--- src/rtl/debug_uart_rx.sv ---
// 8N1 debug UART receiver: two-flop input synchroniser, mid-bit sampling,
// single-byte holding register with sticky framing and overrun flags.
module debug_uart_rx #(
    parameter int CLK_HZ   = 64_000_000,
    parameter int BIT_RATE = 4_000_000
) (
    input  logic       clk,
    input  logic       rst_n,
    input  logic       uart_rxd,
    input  logic       uart_rx_read,
    input  logic       uart_rx_err_clr,
    output logic [7:0] uart_rx_data,
    output logic       uart_rx_valid,
    output logic       uart_rx_busy,
    output logic       uart_rx_frame_err,
    output logic       uart_rx_overrun
);
    localparam int CYCLES_PER_BIT = CLK_HZ / BIT_RATE;
    localparam int HALF_BIT       = CYCLES_PER_BIT / 2;
    localparam int CNT_W          = $clog2(CYCLES_PER_BIT);

    localparam logic [CNT_W-1:0] FULL_LOAD = CNT_W'(CYCLES_PER_BIT - 1);
    localparam logic [CNT_W-1:0] HALF_LOAD = CNT_W'(HALF_BIT - 1);

    generate
        if (CYCLES_PER_BIT < 4) begin : g_bad_rate
            $error("debug_uart_rx: CLK_HZ/BIT_RATE must be at least 4");
        end
    endgenerate

    typedef enum logic [2:0] {
        S_IDLE,
        S_START,
        S_DATA,
        S_STOP,
        S_WAIT_IDLE
    } state_t;

    state_t           r_state;
    state_t           w_state_next;
    logic             r_sync1;
    logic             r_sync2;
    logic [CNT_W-1:0] r_cnt;
    logic [CNT_W-1:0] w_cnt_next;
    logic [2:0]       r_bit_idx;
    logic [2:0]       w_bit_idx_next;
    logic [7:0]       r_shift;
    logic [7:0]       w_shift_next;
    logic [7:0]       r_data;
    logic [7:0]       w_data_next;
    logic             r_valid;
    logic             w_valid_next;
    logic             r_frame_err;
    logic             w_frame_err_next;
    logic             r_overrun;
    logic             w_overrun_next;
    logic             w_rxd_s;
    logic             w_cnt_zero;
    logic             w_byte_done;
    logic             w_ferr_set;

    assign w_rxd_s    = r_sync2;
    assign w_cnt_zero = (r_cnt == '0);

    always_ff @(posedge clk or negedge rst_n) begin
        if (!rst_n) begin
            r_sync1     <= 1'b1;
            r_sync2     <= 1'b1;
            r_state     <= S_IDLE;
            r_cnt       <= '0;
            r_bit_idx   <= '0;
            r_shift     <= '0;
            r_data      <= '0;
            r_valid     <= 1'b0;
            r_frame_err <= 1'b0;
            r_overrun   <= 1'b0;
        end else begin
            r_sync1     <= uart_rxd;
            r_sync2     <= r_sync1;
            r_state     <= w_state_next;
            r_cnt       <= w_cnt_next;
            r_bit_idx   <= w_bit_idx_next;
            r_shift     <= w_shift_next;
            r_data      <= w_data_next;
            r_valid     <= w_valid_next;
            r_frame_err <= w_frame_err_next;
            r_overrun   <= w_overrun_next;
        end
    end

    always_comb begin
        w_state_next   = r_state;
        w_cnt_next     = r_cnt;
        w_bit_idx_next = r_bit_idx;
        w_shift_next   = r_shift;
        w_byte_done    = 1'b0;
        w_ferr_set     = 1'b0;
        case (r_state)
            S_IDLE: begin
                if (!w_rxd_s) begin
                    w_state_next = S_START;
                    w_cnt_next   = HALF_LOAD;
                end
            end
            S_START: begin
                if (w_cnt_zero) begin
                    if (w_rxd_s) begin
                        w_state_next = S_IDLE;
                    end else begin
                        w_state_next   = S_DATA;
                        w_bit_idx_next = '0;
                        w_cnt_next     = FULL_LOAD;
                    end
                end else begin
                    w_cnt_next = r_cnt - 1'b1;
                end
            end
            S_DATA: begin
                if (w_cnt_zero) begin
                    // LSB arrives first, so shifting right leaves bit 0 in [0]
                    w_shift_next = {w_rxd_s, r_shift[7:1]};
                    w_cnt_next   = FULL_LOAD;
                    if (r_bit_idx == 3'd7) begin
                        w_state_next = S_STOP;
                    end else begin
                        w_bit_idx_next = r_bit_idx + 3'd1;
                    end
                end else begin
                    w_cnt_next = r_cnt - 1'b1;
                end
            end
            S_STOP: begin
                if (w_cnt_zero) begin
                    if (w_rxd_s) begin
                        w_byte_done  = 1'b1;
                        w_state_next = S_IDLE;
                    end else begin
                        w_ferr_set   = 1'b1;
                        w_state_next = S_WAIT_IDLE;
                    end
                end else begin
                    w_cnt_next = r_cnt - 1'b1;
                end
            end
            S_WAIT_IDLE: begin
                if (w_rxd_s) begin
                    w_state_next = S_IDLE;
                end
            end
            default: begin
                w_state_next = S_IDLE;
            end
        endcase
    end

    // A completed byte takes priority over a coincident read, and flag sets
    // take priority over a coincident clear.
    always_comb begin
        w_data_next      = w_byte_done ? r_shift : r_data;
        w_valid_next     = r_valid;
        w_overrun_next   = r_overrun;
        w_frame_err_next = r_frame_err;
        if (w_byte_done) begin
            w_valid_next = 1'b1;
        end else if (uart_rx_read) begin
            w_valid_next = 1'b0;
        end
        if (w_byte_done && r_valid && !uart_rx_read) begin
            w_overrun_next = 1'b1;
        end else if (uart_rx_err_clr) begin
            w_overrun_next = 1'b0;
        end
        if (w_ferr_set) begin
            w_frame_err_next = 1'b1;
        end else if (uart_rx_err_clr) begin
            w_frame_err_next = 1'b0;
        end
    end

    assign uart_rx_data      = r_data;
    assign uart_rx_valid     = r_valid;
    assign uart_rx_busy      = (r_state != S_IDLE);
    assign uart_rx_frame_err = r_frame_err;
    assign uart_rx_overrun   = r_overrun;

endmodule

--- config.mk ---
export PLATFORM = asap7
export DESIGN_NAME = debug_uart_rx
export DESIGN_NICKNAME = d
export VERILOG_FILES = /design/src/rtl/debug_uart_rx.sv
export SDC_FILE = /design/constraint.sdc
export NUM_CORES = 1
export LEC_CHECK = 0
export BUFFER_PORTS_ARGS = -buffer_cell BUFx2_ASAP7_75t_R
export CAP_MARGIN = 20
export CORE_MARGIN = 1
export CORE_UTILIZATION = 62
export CORNER = WC
export DETAILED_ROUTE_END_ITERATION = 8
export PLACE_DENSITY = 0.93
export SYNTH_ARGS = -nofsm -noshare
export SYNTH_HDL_FRONTEND = slang
export SYNTH_SLANG_ARGS = --single-unit
--- constraint.sdc ---
# times in ps, capacitances in fF
create_clock -name clk -period 1030 [get_ports clk]
set_input_delay 154.5 -clock clk [delete_from_list [all_inputs] [get_ports clk]]
set_output_delay 154.5 -clock clk [all_outputs]
set_load 1 [all_outputs]
==> impl_metrics.env <==
export IMPL_status="complete, no violations"
export IMPL_max_stage_delay_ps=149
export IMPL_wl_um=346
export IMPL_async_reset_ff_frac=1.00
export IMPL_core_area_um2=33.4
export IMPL_synth_cell_types=26
export IMPL_required_ps=876
export IMPL_end_kind="output pin"
export IMPL_crit_slowest_cell="DFFASRHQNx1"
export IMPL_area_growth_synth_to_final_pct=18.3
export IMPL_fin_skew_ps=6.32
export IMPL_holdBufCountCts=0
export IMPL_fin_ws_ps=557
export IMPL_cp_max_fo=11
export IMPL_layout_common_cells="DFFASRHQNx1 (31), TIEHIx1 (31), INVx1 (23), BUFx2 (21), AOI21x1 (20)"
export IMPL_cts_resized=0
export IMPL_yosys_warnings=1
export IMPL_cts_htree_levels=2
export IMPL_clk_pin_slew_ps=41
export IMPL_avgSynthCellArea_um2=0.152
export IMPL_timing_fmax_mhz=2120
export IMPL_cts_sinks=31
export IMPL_fillers=139
export IMPL_vias_per_cell=5.94
export IMPL_syn_area_um2=21.9
export IMPL_n_antenna_cell=0
export IMPL_maxSlewViolCount=0
export IMPL_die_area_um2=63.1
export IMPL_reg2reg_depth=5
export IMPL_rsz0062_at_grt="no"
export IMPL_gp_congestion=0.484
export IMPL_cts_buffers=5
export IMPL_min_path_cells=1
export IMPL_postCtsSetupRepairBufs=0
export IMPL_cts_buffer_depth=2
export IMPL_min_path_type="reg2reg"
export IMPL_hold_start="r_sync1"
export IMPL_fin_crit_ps=473
export IMPL_power_density_nw_per_um2=3920
export IMPL_io_pins=17
export IMPL_postRouteAntennaNets=0
export IMPL_fin_tns_setup_ps=0
export IMPL_maxCapViolCount=0
export IMPL_grt_pass1_wl_um=595
export IMPL_chipWidth_um=7.95
export IMPL_vdd_drop_max_mv=2.58
export IMPL_vias=1390
export IMPL_floorplan_initialDensity=0.657
export IMPL_start_kind="register"
export IMPL_yosys_most_used_dff="DFFASRHQNx1"
export IMPL_leakagePower_nw=246
export IMPL_worstPathArrival_ps=318
export IMPL_clock_root_buffer="BUFx2"
export IMPL_fp_dieH_um=7.95
export IMPL_wl_per_cell_um=1.48
export IMPL_grt_pass1_vias=1300
export IMPL_period_share=0.459
export IMPL_yosys_register_bits=31
export IMPL_tritoncts="built"
export IMPL_crit_start="r_state[2]"
export IMPL_track_usage=0.0767
export IMPL_worst_pin_slew_ps=210
export IMPL_final_nets=197
export IMPL_fin_util=0.777
export IMPL_hpwlAfterDp_um=265
export IMPL_clk_latency_ps=73
export IMPL_hold_viol_final=0
export IMPL_r2r_start="r_cnt[0]"
export IMPL_place_ws_ps=605
export IMPL_cp_cell_sequence="AND3x1 -> INVx1 -> BUFx2"
export IMPL_grt_start_max_net_pins=32
export IMPL_worstSetupPathType="reg2out"
export IMPL_drc_errors=0
export IMPL_synth_cells=144
export IMPL_overflow=0
export IMPL_firstDrtPassIters=3
export IMPL_slew_headroom=0.345
export IMPL_finalSetupViolCount=0
export IMPL_port_buffers=16
export IMPL_yosysSeqAreaShare=0.536
export IMPL_fp_row_count=21
export IMPL_dr_first_iter_drc_count=31
export IMPL_drive_gt1_frac=0.250
## final timing paths
kind	endpoint	slack, ps
setup / recovery	uart_rx_busy	557
hold / removal	r_sync2	67
setup reg to reg	uart_rx_overrun	598
hold reg to reg	r_sync2	67
max in group asynchronous	r_sync1	821
min in group asynchronous	uart_rx_overrun	111
## critical path, delay by kind of cell (launching register included)
family | cells | cell delay (ps)
AND/OR/NAND/NOR | 1 | 54
flip-flops | 1 | 149
buffers and inverters | 2 | 42
## power by group
| group | switching, W | internal (W) | leakage, nW |
|---|---|---|---|
| registers | 0.0000102 | 0.0000368 | 65.6 |
| clock network | 0.00000867 | 0.00000958 | 12.3 |
| logic | 0.0000171 | 0.0000189 | 168 |
| total | 0.0000359 | 0.0000654 | 246 |
## area by class of cell
| type | instances | area, µm² | area share |
|---|---|---|---|
| clock buffers | 7 | 0.744 | 0.0287 |
| inverters | 23 | 1.01 | 0.0388 |
| multi-input cells | 84 | 8.68 | 0.335 |
| flip-flops and latches | 31 | 11.8 | 0.453 |
| well taps | 42 | 1.22 | 0.0472 |
| tie cells | 31 | 1.36 | 0.0523 |
| repair buffers | 16 | 1.17 | 0.0450 |
## flip-flops by register name (all words and copies together), names as in the netlist
signal,flops
r_shift,8
uart_rx_data,8
r_cnt,4
r_bit_idx,3
r_state,3
r_sync1,1
r_sync2,1
uart_rx_frame_err,1
uart_rx_overrun,1
uart_rx_valid,1
## through the flow
step | hold WS (ps) | total power, W | instance area, µm² | instances
after global routing | 69.0 | 0.000105 | 25.9 | 234
after detailed placement | 68.5 | 0.0000840 | 25.2 | 227
after CTS | 67.5 | 0.000102 | 25.9 | 234
final | 66.9 | 0.000102 | 25.9 | 234
after floorplan | 67.2 | 0.0000760 | 23.2 | 174
after global placement | 67.7 | 0.0000826 | 25.2 | 227
## routing by layer
metal | routed length, µm | track usage
M2 | 117 | 0.164
M3 | 187 | 0.159
M4 | 31 | 0.0294
M5 | 9 | 0.0241
M6 | 0 | 0
M7 | 0 | 0
## logic make-up after synthesis
kind of cell / count (synthesis) / synth area share
other: 1 / 0.00200
flip-flops: 31 / 0.536
buffers and inverters: 28 / 0.0659
AO/OA/AOI/OAI: 36 / 0.186
AND/OR/NAND/NOR: 48 / 0.210
## synth_stat cells, types with 3 or more instances
cell          n  share of area
OA21x2        4          0.019
NOR2x1        5          0.020
AND3x1       13          0.052
NAND2x1       5          0.020
AND2x2       13          0.052
AO21x1        4          0.016
INVx1        23          0.046
OR3x1         3          0.012
AOI21x1      20           0.11
OAI21x1       3          0.016
BUFx2         4          0.013
DFFASRHQNx1  31           0.54
No activity file was read; power rests on OpenSTA's default activity.
